--- src/rtl/movement_clock_if.sv ---
// movement_clock_if: control inputs and divided-clock outputs of the movement clock divider.
// The master side drives enable/speed_sel; the slave side (the divider) drives the outputs.
interface movement_clock_if;
  logic       enable;
  logic [1:0] speed_sel;
  logic       movement_clock;
  logic       movement_tick;

  modport master (
    output enable,
    output speed_sel,
    input  movement_clock,
    input  movement_tick
  );

  modport slave (
    input  enable,
    input  speed_sel,
    output movement_clock,
    output movement_tick
  );
endinterface

--- src/rtl/movement_clock.sv ---
// movement_clock: divides vga_clock to the player movement rate, giving a 50% level and a one-cycle tick.
// Define MOVEMENT_CLOCK_FAST_SIM_EN to use SIM_DIVIDE instead of DIVIDE as the period.
module movement_clock #(
  parameter int unsigned DIVIDE     = 100_000,
  parameter int unsigned SIM_DIVIDE = 8
) (
  input logic             vga_clock,
  input logic             reset_n,
  movement_clock_if.slave bus
);

`ifdef MOVEMENT_CLOCK_FAST_SIM_EN
  localparam int unsigned P = SIM_DIVIDE;
`else
  localparam int unsigned P = DIVIDE;
`endif

  localparam int unsigned HALF    = P / 2;
  localparam int unsigned QUARTER = (HALF / 2 < 1) ? 1 : HALF / 2;
  localparam int unsigned CNT_W   = $clog2(P);

  localparam logic [CNT_W-1:0] T_NORMAL = CNT_W'(HALF - 1);
  localparam logic [CNT_W-1:0] T_DOUBLE = CNT_W'(QUARTER - 1);
  localparam logic [CNT_W-1:0] T_HALF   = CNT_W'(2 * HALF - 1);

  generate
    if ((P % 2) != 0 || P < 4) begin : g_bad_period
      $error("movement_clock: period must be even and >= 4");
    end
  endgenerate

  logic [CNT_W-1:0] cnt;
  logic [CNT_W-1:0] terminal;
  logic             level;
  logic             tick;

  always_comb begin
    terminal = T_NORMAL;
    unique case (bus.speed_sel)
      2'b01:   terminal = T_DOUBLE;
      2'b10:   terminal = T_HALF;
      default: terminal = T_NORMAL;
    endcase
  end

  // ">=" rather than "==" so a speed switch that leaves cnt above the new
  // terminal toggles on the next edge instead of running off the end.
  always_ff @(posedge vga_clock or negedge reset_n) begin
    if (!reset_n) begin
      cnt   <= '0;
      level <= 1'b0;
      tick  <= 1'b0;
    end else if (bus.enable) begin
      if (cnt >= terminal) begin
        cnt   <= '0;
        level <= ~level;
        tick  <= ~level;
      end else begin
        cnt  <= cnt + CNT_W'(1);
        tick <= 1'b0;
      end
    end else begin
      tick <= 1'b0;
    end
  end

  assign bus.movement_clock = level;
  assign bus.movement_tick  = tick;

endmodule

--- src/flat_wrapper.sv ---
// flat-port wrapper written by rule: the top's interface ports become plain ports
module movement_clock_flat 
#(
  parameter int unsigned DIVIDE     = 100_000,
  parameter int unsigned SIM_DIVIDE = 8
)
  (vga_clock, reset_n, bus_enable, bus_speed_sel, bus_movement_clock, bus_movement_tick);
  movement_clock_if bus_i ();
  input logic vga_clock;
  input logic reset_n;
  input wire logic [$bits(bus_i.enable)-1:0] bus_enable;
  input wire logic [$bits(bus_i.speed_sel)-1:0] bus_speed_sel;
  output wire logic [$bits(bus_i.movement_clock)-1:0] bus_movement_clock;
  output wire logic [$bits(bus_i.movement_tick)-1:0] bus_movement_tick;
  assign bus_i.enable = bus_enable;
  assign bus_i.speed_sel = bus_speed_sel;
  assign bus_movement_clock = bus_i.movement_clock;
  assign bus_movement_tick = bus_i.movement_tick;
  movement_clock #(.DIVIDE(DIVIDE), .SIM_DIVIDE(SIM_DIVIDE)) u_core (.vga_clock(vga_clock), .reset_n(reset_n), .bus(bus_i));
endmodule
--- config.mk ---
export PLATFORM = ihp-sg13g2
export DESIGN_NAME = movement_clock_flat
export DESIGN_NICKNAME = d
export VERILOG_FILES = /design/src/rtl/movement_clock_if.sv /design/src/rtl/movement_clock.sv /design/src/flat_wrapper.sv
export SDC_FILE = /design/constraint.sdc
export NUM_CORES = 1
export LEC_CHECK = 0
export BUFFER_PORTS_ARGS = -buffer_cell sg13g2_buf_2
export CAP_MARGIN = 20
export CORE_AREA = 35 35 98 101
export CTS_BUF_LIST = sg13g2_buf_8
export DETAILED_ROUTE_END_ITERATION = 7
export DIE_AREA = 0 0 133 136
export PLACE_DENSITY_LB_ADDON = 0.05
export SETUP_SLACK_MARGIN = 0.15
export SLEW_MARGIN = 20
export SYNTH_ARGS = -nofsm -noshare
export SYNTH_HDL_FRONTEND = slang
export SYNTH_SLANG_ARGS = --single-unit
export TNS_END_PERCENT = 30
--- constraint.sdc ---
create_clock -name vga_clock -period 1.8 [get_ports vga_clock]
set_input_delay 0.36 -clock vga_clock [delete_from_list [all_inputs] [get_ports vga_clock]]
set_output_delay 0.36 -clock vga_clock [all_outputs]
set_load 0.005 [all_outputs]
[After elaboration in Yosys (flattened, before gate mapping)]
Index checks and enable logic that the tools add are counted.
Word-level totals
  bits in registers: 19
  latch bits: 0
  bits in writable memories: 0
  ROM bits: 0
  input port bits: 5
  memories kept: 0
Operators by class
  add/sub/neg operators: 1
  multipliers: 0
  div/mod/pow operators: 0
  order comparisons: 1
  equal/unequal tests: 2
  shift operators: 0
  muxes and demuxes: 4
  bitwise gates (word level): 1
  reduce and logical (&&, ||, !) cells: 1
Operators by type and width (count)
  $pmux W17 S2: 1
  $add A17 B1 Y17 const B: 1
  $ge A17 B17 Y1: 1
  $mux W17: 1
  $eq A2 B1 Y1 const B: 1
  $eq A2 B2 Y1 const B: 1
  $mux W1: 2
  $reduce_and A2 Y1: 1
  $not A1 Y1: 1

[Longest topological paths before layout]
Gate-level depths: netlist of run 1.
  word-level depth: 5
  gate-level depth with buffers: 9
  depth with buffers taken out: 6

[Worst setup path before layout of run 1]
Ideal clock, no wire load.
  path kind: input -> register
  start point: input bus_speed_sel[1]
  end point: register u_core.cnt[15]
  setup time: 0.117 ns
  arrival: 1.261 ns
  slack: 0.422 ns
  stages on the path: 9
  buffers on the path: 3
  cells stage by stage: buf_8 -> xnor2_1 -> mux2_1 -> nand3b_1 -> a221oi_1 -> o21ai_1 -> buf_4 -> buf_8 -> and2_1
On the way
  longest elaborated chain between the ends: 4
  elaborated cells on any way between the ends: 5
  those cells by class: order compare (1); eq/ne (2); mux (2)
RTL lines
  from (decl): line flat_wrapper.sv:12  | input wire logic [$bits(bus_i.speed_sel)-1:0] bus_speed_sel;
  $eq A2 B2 Y1 or $eq A2 B1 Y1 (tied branches): line movement_clock.sv:39  | unique case (bus.speed_sel)
  $pmux W17 S2 *: line movement_clock.sv:39
  $ge A17 B17 Y1 *: line movement_clock.sv:54  | if (cnt >= terminal) begin
  $mux W17 *: line movement_clock.sv:54
  to (signal assigned): line movement_clock.sv:59  | cnt <= cnt + CNT_W'(1);
  to (decl): line movement_clock.sv:32  | logic [CNT_W-1:0] cnt;
Mark *: on every way between the ends. The rest lies on a longest branch, timed or not.
A chain may end at the register's enable or synchronous reset.

[Worst setup path after layout of run 1]
  start point: input bus_speed_sel[1]
  end point: register u_core.cnt[2]
The elaborated chain is that of the path after synthesis.

==> results of run 1 <==
## power by group through the flow
stage               clock (W)  combinational, W  sequential (W)
CTS                  0.000331          0.000158        0.000712
finish               0.000321          0.000158        0.000713
detailed placement          0          0.000156        0.000718
global route         0.000350          0.000174        0.000720
floorplan                   0          0.000126        0.000704
global placement            0          0.000153        0.000715
## worst max-delay path by stage
| stage | depth (start not counted) | slack (ps) | end |
|---|---|---|---|
| finish | 8 | 260 | u_core.cnt[2] |
| global route | 8 | 160 | u_core.cnt[8] |
| CTS | 8 | 260 | u_core.cnt[5] |
| detailed placement | 8 | 110 | u_core.cnt[5] |
| global placement | 8 | 170 | u_core.cnt[5] |
| floorplan | 9 | 420 | u_core.cnt[15] |
## final cells by class
| type | instances | area [µm²] |
|---|---|---|
| inverters | 6 | 32.7 |
| flip-flops and latches | 19 | 931 |
| repair buffers | 10 | 83.5 |
| clock buffers | 5 | 118 |
| clock inverters | 1 | 5.44 |
| multi-input cells | 91 | 992 |
| fillers | 214 | 1640 |
## cells in the mapped netlist
library cell / instances / area [µm²]
nor2_1: 5 / 36.3
xnor2_1: 9 / 131
xor2_1: 1 / 14.5
nand4_1: 4 / 43.5
nand2b_1: 4 / 36.3
or2_1: 3 / 27.2
nand3_1: 10 / 90.7
nor2_2: 2 / 21.8
o21ai_1: 5 / 45.4
or2_2: 1 / 10.9
nand2_1: 3 / 21.8
buf_4: 1 / 14.5
and3_1: 6 / 76.2
buf_8: 2 / 47.2
mux2_1: 2 / 36.3
nand3b_1: 1 / 12.7
dfrbpq_1: 19 / 931
nor3_1: 1 / 9.07
nor2b_2: 1 / 12.7
mux2_2: 2 / 39.9
nor2b_1: 3 / 27.2
a221oi_1: 2 / 29.0
inv_1: 6 / 32.7
and4_1: 2 / 29.0
a21oi_1: 3 / 27.2
and2_1: 12 / 109
a21o_1: 4 / 50.8
a22oi_1: 5 / 54.2
## state kept, by name, summed over array words and instances, names as in the netlist
register	flops
u_core.cnt	17
u_core.bus.movement_tick	1
u_core.bus.movement_clock	1
## routing by layer
metal / routed length [µm] / GRT usage / vias to the layer above
Metal1: - / - / 458
Metal2: 1540 / 0.0578 / 399
Metal3: 1430 / 0.0451 / 29
Metal4: 179 / 0.00254 / 2
Metal5: 3 / 0 / -
## logic make-up after synthesis
logic type	after synthesis	share of synthesized area
and+or+nand+nor	58	0.280
AOI/OAI and AO/OA	19	0.102
xor gates and xnor gates	10	0.0719
DFF	19	0.461
buffers and inverters	9	0.0468
muxes	4	0.0378
## critical path, cell delays in order
cell	delay (ps)
buf_2	100
xnor2_1	170
or2_2	170
a22oi_1	110
a221oi_1	120
o21ai_1	190
buf_1	200
and3_1	150
## stage by stage
stage / instances / total power [W] / instance area [µm²]
floorplan: 119 / 0.000830 / 2020
global placement: 126 / 0.000868 / 2040
detailed placement: 126 / 0.000874 / 2040
CTS: 132 / 0.00120 / 2160
global route: 132 / 0.00124 / 2160
finish: 132 / 0.00119 / 2160
==> impl_metrics.env, run 1 <==
export IMPL_p_sw_w=0.000237
export IMPL_fin_nets=138
export IMPL_n_antenna_cell=0
export IMPL_cts_setup_buffers=0
export IMPL_rr_endpoint="u_core.cnt[15]"
export IMPL_grt_start_max_net_pins=9
export IMPL_fin_crit_sh=0.856
export IMPL_drtIter0Drc=58
export IMPL_reg2reg_depth=6
export IMPL_p_comb_frac=0.133
export IMPL_end_kind="flip-flop"
export IMPL_layout_drive_gt1_share=0.129
export IMPL_worstSetupStartpoint="bus_speed_sel[1]"
export IMPL_synth_fp_nets=124
export IMPL_hold_viol=0
export IMPL_core_area_um2=3800
export IMPL_remaining_drc_errors=0
export IMPL_worst_slew_pin_slew_ps=237
export IMPL_hold_buffers=0
export IMPL_setup_ws_ps=259
export IMPL_place_ws_ps=109
export IMPL_drv_fanout=0
export IMPL_firstDrtPassIters=4
export IMPL_timing_fmax_mhz=649
export IMPL_cts_root_buf="buf_8"
export IMPL_num_rows=16
export IMPL_clock_sinks=19
export IMPL_numPortBuffers=6
export IMPL_p_leak_nw=113
export IMPL_cap_violations=0
export IMPL_die_w_um=133
export IMPL_start_util=0.531
export IMPL_fin_tns_setup_ps=0
export IMPL_final_setup_viol_count=0
export IMPL_status="complete, no violations"
export IMPL_clk_latency_ps=140
export IMPL_grt_pass1_vias=884
export IMPL_final_setup_skew_ps=4.16
export IMPL_wl_per_cell_um=23.9
export IMPL_grt_usage=0.0260
export IMPL_netlist_instances=119
export IMPL_whs_ps=285
export IMPL_htreeDepth=2
export IMPL_die_h_um=136
export IMPL_ant_nets=0
export IMPL_yosysSeqAreaShare=0.461
export IMPL_path_max_fanout=8
export IMPL_tapCellCount=0
export IMPL_path_clk_slew_ps=30
export IMPL_swShare=0.198
export IMPL_cp_required_ps=1830
export IMPL_worst_hold_startpoint="u_core.bus.movement_clock"
export IMPL_hold_path_class="reg -> reg"
export IMPL_seqPwrFrac=0.598
export IMPL_grt_pass1_wl_um=5110
export IMPL_route_vias_total=888
export IMPL_min_to="u_core.bus.movement_tick"
export IMPL_ioPinCount=7
export IMPL_antenna_found_initial=0
export IMPL_area_delta_synth_final_pct=7.19
export IMPL_syn_avg_cell_area_um2=17.0
export IMPL_dpl_hpwl_um=2310
export IMPL_vdd_drop_max_mv=3.23
export IMPL_layout_common_cells="19 x dfrbpq_1, 12 x and2_1, 10 x nand3_1"
export IMPL_critPathLaunchType="input pin"
export IMPL_period_needed_ps=1540
export IMPL_timing_rr_start="u_core.cnt[0]"
export IMPL_final_common_cell="dfrbpq_1"
export IMPL_gp_routability_congestion=0.472
export IMPL_fp_dieArea_um2=18100
export IMPL_wl_um=3160
export IMPL_clockPowerShare=0.269
export IMPL_synth_seq_cells=19
export IMPL_syn_area_um2=2020
export IMPL_tritoncts="done"
export IMPL_synth_cell_types=28
export IMPL_intPower_w=0.000956
export IMPL_arrival_ps=1570
export IMPL_cts_inserted_buffers=5
export IMPL_p_per_area_nw_per_um2=552
export IMPL_slew_violations=0
export IMPL_cts_max_path_buffers=2
export IMPL_worstHoldPathCells=1
export IMPL_fin_util=0.569
export IMPL_crit_type="in -> reg"
export IMPL_rsz0062_at_grt="false"
export IMPL_reg2reg_slack_ps=410
export IMPL_ys_warn_count=1
export IMPL_relSlewSlack=0.905
export IMPL_cts_resized=0
export IMPL_viasPerCell=6.73
export IMPL_grt_overflow_total=0
Power figures use the tool's default switching activity.
==> inputs of run 2 (changes only) <==
--- a/config.mk
+++ b/config.mk
@@ -5,12 +5,13 @@
 export SDC_FILE = /design/constraint.sdc
 export NUM_CORES = 1
 export LEC_CHECK = 0
-export BUFFER_PORTS_ARGS = -buffer_cell sg13g2_buf_2
 export CAP_MARGIN = 20
 export CORE_AREA = 35 35 98 101
 export CTS_BUF_LIST = sg13g2_buf_8
+export CTS_CLUSTER_SIZE = 8
 export DETAILED_ROUTE_END_ITERATION = 7
 export DIE_AREA = 0 0 133 136
+export DONT_BUFFER_PORTS = 1
 export PLACE_DENSITY_LB_ADDON = 0.05
 export SETUP_SLACK_MARGIN = 0.15
 export SLEW_MARGIN = 20
==> impl_metrics.env, run 2 (same netlist as run 1, synthesis figures left out) <==
export IMPL_status="complete, no violations"
export IMPL_hold_path_class="reg -> reg"
export IMPL_period_needed_ps=1470
export IMPL_path_max_fanout=8
export IMPL_path_clk_slew_ps=30
export IMPL_largest_reg_flops=17
export IMPL_rsz0062_at_grt="false"
export IMPL_clock_sinks=19
export IMPL_grt_pass1_wl_um=4980
export IMPL_die_h_um=136
export IMPL_regMostFlops="u_core.cnt"
export IMPL_slowest_delay_ps=290
export IMPL_vdd_drop_max_mv=4.30
export IMPL_core_area_um2=3800
export IMPL_arrival_ps=1500
export IMPL_hold_buffers=0
export IMPL_p_per_area_nw_per_um2=559
export IMPL_htreeDepth=2
export IMPL_grt_usage=0.0249
export IMPL_wl_metal3_um=1550
export IMPL_drv_fanout=0
export IMPL_antenna_found_initial=0
export IMPL_critPathLaunchType="flip-flop"
export IMPL_wl_per_cell_um=24.8
export IMPL_slowest_stage="o21ai_1"
export IMPL_cts_resized=0
export IMPL_grt_pass1_vias=864
export IMPL_fin_crit_sh=0.819
export IMPL_p_leak_nw=116
export IMPL_seq_area_um2=931
export IMPL_cts_setup_buffers=0
export IMPL_gp_routability_congestion=0.473
export IMPL_tapCellCount=0
export IMPL_crit_type="reg -> reg"
export IMPL_end_kind="flip-flop"
export IMPL_top_layer="Metal4"
export IMPL_fp_dieArea_um2=18100
export IMPL_n_antenna_cell=0
export IMPL_cts_inserted_buffers=5
export IMPL_area_delta_synth_final_pct=3.96
export IMPL_worst_slew_pin_slew_ps=313
export IMPL_layout_drive_gt1_share=0.105
export IMPL_timing_fmax_mhz=678
export IMPL_start_util=0.531
export IMPL_grt_overflow_total=0
export IMPL_p_total_w=0.00117
export IMPL_final_setup_skew_ps=2.95
export IMPL_die_w_um=133
export IMPL_fillers=216
export IMPL_viasPerCell=7.03
export IMPL_dpl_hpwl_um=2220
export IMPL_layout_common_cells="19 x dfrbpq_1, 12 x and2_1, 10 x nand3_1"
export IMPL_remaining_drc_errors=0
export IMPL_wl_um=3080
export IMPL_hold_viol=0
export IMPL_slew_violations=0
export IMPL_cap_violations=0
export IMPL_firstDrtPassIters=4
export IMPL_final_setup_viol_count=0
export IMPL_crit_chain="mux2_2 -> mux2_1 -> o21ai_1 -> nand3_1 -> o21ai_1 -> buf_2 -> and3_1"
export IMPL_wl_metal4_um=60
export IMPL_wl_metal2_um=1460
export IMPL_route_vias_total=872
export IMPL_num_rows=16
export IMPL_cts_root_buf="buf_8"
export IMPL_multi_input_area_um2=992
export IMPL_cp_required_ps=1820
export IMPL_tritoncts="done"
export IMPL_final_common_cell="dfrbpq_1"
export IMPL_ioPinCount=7
export IMPL_fin_tns_setup_ps=0
export IMPL_fin_nets=130
export IMPL_clk_latency_ps=140
export IMPL_drtIter0Drc=48
export IMPL_numPortBuffers=0
export IMPL_relSlewSlack=0.875
export IMPL_cpMostUsedCell="o21ai_1"
export IMPL_ant_nets=0
export IMPL_grt_start_max_net_pins=20
export IMPL_cts_max_path_buffers=2
export IMPL_reg2reg_slack_ps=330
## run 2: cell count changes in the layout (fill, tap and decap cells not counted), sizes merged
cell,change
buf,-8
## run 2: worst paths after layout
kind                                           startpoint                        to  depth (start not counted)
worst min-delay path            u_core.bus.movement_clock  u_core.bus.movement_tick                          1
min in group asynchronous                         reset_n            u_core.cnt[10]                          0
worst min register to register  u_core.bus.movement_clock  u_core.bus.movement_tick                          1
max in group asynchronous                         reset_n             u_core.cnt[9]                          0
worst max-delay path                       u_core.cnt[14]            u_core.cnt[10]                          7
worst max register to register             u_core.cnt[14]            u_core.cnt[10]                          7
## run 2: metal layers
| layer | up-vias | global-route usage |
|---|---|---|
| Metal4 | 0 | 0 |
| Metal2 | 418 | 0.0532 |
| Metal3 | 13 | 0.0469 |
| Metal1 | 441 | - |
| Metal5 | - | 0 |
## run 2: worst max-delay path, delay by kind of cell (launching register included)
kind | cells | cell delay (ps)
compound gates | 2 | 390
mux | 2 | 280
simple gates | 2 | 240
flops | 1 | 230
buf+inv | 1 | 210
## run 2: cell type report
class	count	share of cell area
clock buffer	5	0.0562
clock inverter	1	0.00260
inverter	6	0.0156
multi-input combinational	91	0.473
sequential	19	0.444
timing repair buffer	2	0.00865
## run 2: stage by stage
step / hold slack (ps) / setup WS [ps] / area (µm²) / utilization / std cells
final: 307 / 325 / 2100 / 0.552 / 124
after global routing: 314 / 252 / 2100 / 0.552 / 124
after CTS: 321 / 357 / 2100 / 0.552 / 124
after detailed placement: 317 / 207 / 1970 / 0.519 / 118
after global placement: 314 / 242 / 1970 / 0.519 / 118
after floorplan: 271 / 422 / 2020 / - / 119
## run 2: where the power goes
part | internal [W] | total, W | switching [W]
Sequential | 0.000665 | 0.000714 | 0.0000494
Clock | 0.000206 | 0.000318 | 0.000112
Combinational | 0.0000822 | 0.000140 | 0.0000583
==> inputs of run 3 (changes only) <==
--- a/config.mk
+++ b/config.mk
@@ -5,6 +5,7 @@
 export SDC_FILE = /design/constraint.sdc
 export NUM_CORES = 1
 export LEC_CHECK = 0
+export ABC_AREA = 1
 export CAP_MARGIN = 20
 export CORE_AREA = 35 35 98 101
 export CTS_BUF_LIST = sg13g2_buf_8
==> constraint.sdc (replaced) <==
create_clock -name vga_clock -period 1.48 [get_ports vga_clock]
set_input_delay 0.296 -clock vga_clock [delete_from_list [all_inputs] [get_ports vga_clock]]
set_output_delay 0.296 -clock vga_clock [all_outputs]
set_load 0.005 [all_outputs]
==> impl_metrics.env, run 3 <==
export IMPL_synth_mux_area_frac=0
export IMPL_route_vias_total=909
export IMPL_synth_fp_nets=142
export IMPL_fin_nets=161
export IMPL_place_ws_ps=50.8
export IMPL_antenna_found_initial=0
export IMPL_rsz0062_at_grt="true"
export IMPL_cts_root_buf="buf_8"
export IMPL_vdd_drop_max_mv=16.5
export IMPL_fin_crit_sh=0.924
export IMPL_syn_area_um2=1920
export IMPL_remaining_drc_errors=0
export IMPL_grt_start_max_net_pins=20
export IMPL_period_needed_ps=1370
export IMPL_ioPinCount=7
export IMPL_regMostFlops="u_core.cnt"
export IMPL_wl_um=3100
export IMPL_final_setup_viol_count=0
export IMPL_tapCellCount=0
export IMPL_ys_warn_count=1
export IMPL_netlist_instances=137
export IMPL_start_util=0.505
export IMPL_seqPwrFrac=0.605
export IMPL_status="complete, no violations"
export IMPL_grt_usage=0.0251
export IMPL_core_area_um2=3800
export IMPL_synth_most_common_cell="nor2_1"
export IMPL_timing_fmax_mhz=732
export IMPL_drv_fanout=0
export IMPL_postLayoutCellArea_um2=2190
export IMPL_yosysTopAreaCellShare=0.484
export IMPL_p_sw_w=0.000312
export IMPL_dpl_hpwl_um=2330
export IMPL_multi_input_area_um2=875
export IMPL_drtIter0Drc=39
export IMPL_yosysTopAreaCell="dfrbpq_1"
export IMPL_synth_compound_area_frac=0.0934
export IMPL_setup_ws_ps=113
export IMPL_tritoncts="done"
export IMPL_area_delta_synth_final_pct=14.1
export IMPL_slew_violations=0
export IMPL_cts_max_path_buffers=2
export IMPL_cap_violations=0
export IMPL_arrival_ps=1390
export IMPL_reg2reg_slack_ps=110
export IMPL_grt_pass1_vias=871
export IMPL_yosysSeqAreaShare=0.484
export IMPL_synth_flop_cell="dfrbpq_1"
export IMPL_cts_inserted_buffers=5
export IMPL_syn_avg_cell_area_um2=14.0
export IMPL_cp_required_ps=1510
export IMPL_largest_reg_flops=17
export IMPL_rr_endpoint="u_core.cnt[15]"
export IMPL_clock_sinks=19
export IMPL_seq_area_um2=934
export IMPL_num_rows=16
export IMPL_grt_pass1_wl_um=5060
export IMPL_intPower_w=0.00120
export IMPL_yosys_area_share_simple=0.314
export IMPL_relSlewSlack=0.934
export IMPL_p_per_area_nw_per_um2=692
export IMPL_synth_area_top_cells="dfrbpq_1 48%, nor2_1 8.3%, nand2_1 7.9%"
export IMPL_htreeDepth=2
export IMPL_viasPerCell=5.86
export IMPL_hold_viol=0
export IMPL_timing_rr_start="u_core.cnt[0]"
export IMPL_synth_seq_cells=19
export IMPL_grt_overflow_total=0
export IMPL_path_max_fanout=4
export IMPL_hold_buffers=0
export IMPL_path_clk_slew_ps=30
export IMPL_layout_common_cells="20 x nor2_1, 20 x nand2_1, 18 x inv_1"
export IMPL_reg2reg_depth=9
export IMPL_synth_comb_area_leader="simple AND/OR/NAND/NOR gates"
export IMPL_hold_path_class="in -> async"
export IMPL_gp_routability_congestion=0.461
export IMPL_end_kind="flip-flop"
export IMPL_fp_dieArea_um2=18100
export IMPL_synth_xor_area_frac=0.0378
export IMPL_wl_per_cell_um=20.0
export IMPL_swShare=0.206
export IMPL_p_comb_frac=0.140
export IMPL_ant_nets=0
export IMPL_numPortBuffers=0
export IMPL_fin_util=0.576
export IMPL_worst_slew_pin_slew_ps=166
export IMPL_die_h_um=136
export IMPL_clk_latency_ps=140
export IMPL_synth_common_cells="22 x nor2_1, 21 x nand2_1, 19 x dfrbpq_1, 19 x inv_1, 10 x nor3_1"
export IMPL_n_antenna_cell=0
export IMPL_clockPowerShare=0.254
export IMPL_crit_type="reg -> reg"
export IMPL_synth_cell_types=19
export IMPL_p_leak_nw=111
export IMPL_fillers=216
export IMPL_dpl_instance_area_um2=2020
export IMPL_final_setup_skew_ps=1.66
export IMPL_critPathLaunchType="flip-flop"
export IMPL_firstDrtPassIters=4
export IMPL_fin_tns_setup_ps=0
export IMPL_die_w_um=133
export IMPL_layout_drive_gt1_share=0.155
==> run 3: changes by cell type in the layout (fill, tap and decap cells not counted), sizes merged, moves of 7 or more <==
cell and delta:
and2 -8, buf +11, inv +16, nand2 +20
nand3 -7, nor2 +15, nor3 +12
==> run 3: area by class of cell <==
type | count | area share
Clock buffer | 5 | 0.0538
Clock inverter | 1 | 0.00248
Inverter | 22 | 0.0637
Multi-Input combinational cell | 95 | 0.399
Sequential cell | 19 | 0.426
Timing Repair Buffer | 13 | 0.0546
==> run 3: logic make-up (layout without fill, tap and decap cells) <==
family,count (synthesis),in the layout
AO/OA/AOI/OAI,18,18
AND/OR/NAND/NOR,72,72
flip-flops,19,19
buffers and inverters,23,41
XOR/XNOR,5,5
==> run 3: timing repair <==
item                                    in CTS  in global routing
endpoints found under the hold margin        0                  0
endpoints found under the setup margin       0                 14
resized for setup                            0                  6
setup buffers                                0                  4
==> run 3: worst max-delay path by stage <==
stage	startpoint	endpoint	slack (ps)	cells after the start
final	u_core.cnt[0]	u_core.cnt[15]	110	9
after global routing	u_core.cnt[0]	u_core.cnt[15]	-7	10
after CTS	u_core.cnt[0]	u_core.cnt[15]	160	10
after detailed placement	bus_speed_sel[1]	u_core.cnt[12]	50	13
after global placement	bus_speed_sel[1]	u_core.cnt[11]	70	15
after floorplan	bus_enable	u_core.cnt[15]	30	10
==> run 3: per-stage QoR <==
step | hold WS (ps) | total power, W | std cells
floorplan | 265 | 0.00107 | 137
global placement | 290 | 0.00112 | 145
detailed placement | 299 | 0.00113 | 145
CTS | 257 | 0.00152 | 151
global route | 252 | 0.00158 | 155
finish | 254 | 0.00152 | 155
==> run 3: power by group through the flow <==
stage               clock network [W]  logic [W]  registers [W]
floorplan                           0   0.000167       0.000901
global placement                    0   0.000204       0.000919
finish                       0.000386   0.000212       0.000918
detailed placement                  0   0.000208       0.000922
global route                 0.000413   0.000243       0.000929
CTS                          0.000394   0.000213       0.000916
==> run 3: metal layers <==
layer	wire length (µm)	global-route usage	share of wire
Metal2	1720	0.0639	0.55
Metal3	1320	0.0395	0.42
Metal4	65	0	0.021
Metal5	0	0	0
==> run 3: critical path, stage by stage (launching register included) <==
cell,delay (ps)
dfrbpq_2,200
nand2_2,60
nor3_2,80
nand4_1,190
nor3_2,130
nand3_1,140
nor3_2,140
buf_1,100
nand4_1,110
nor2b_1,100
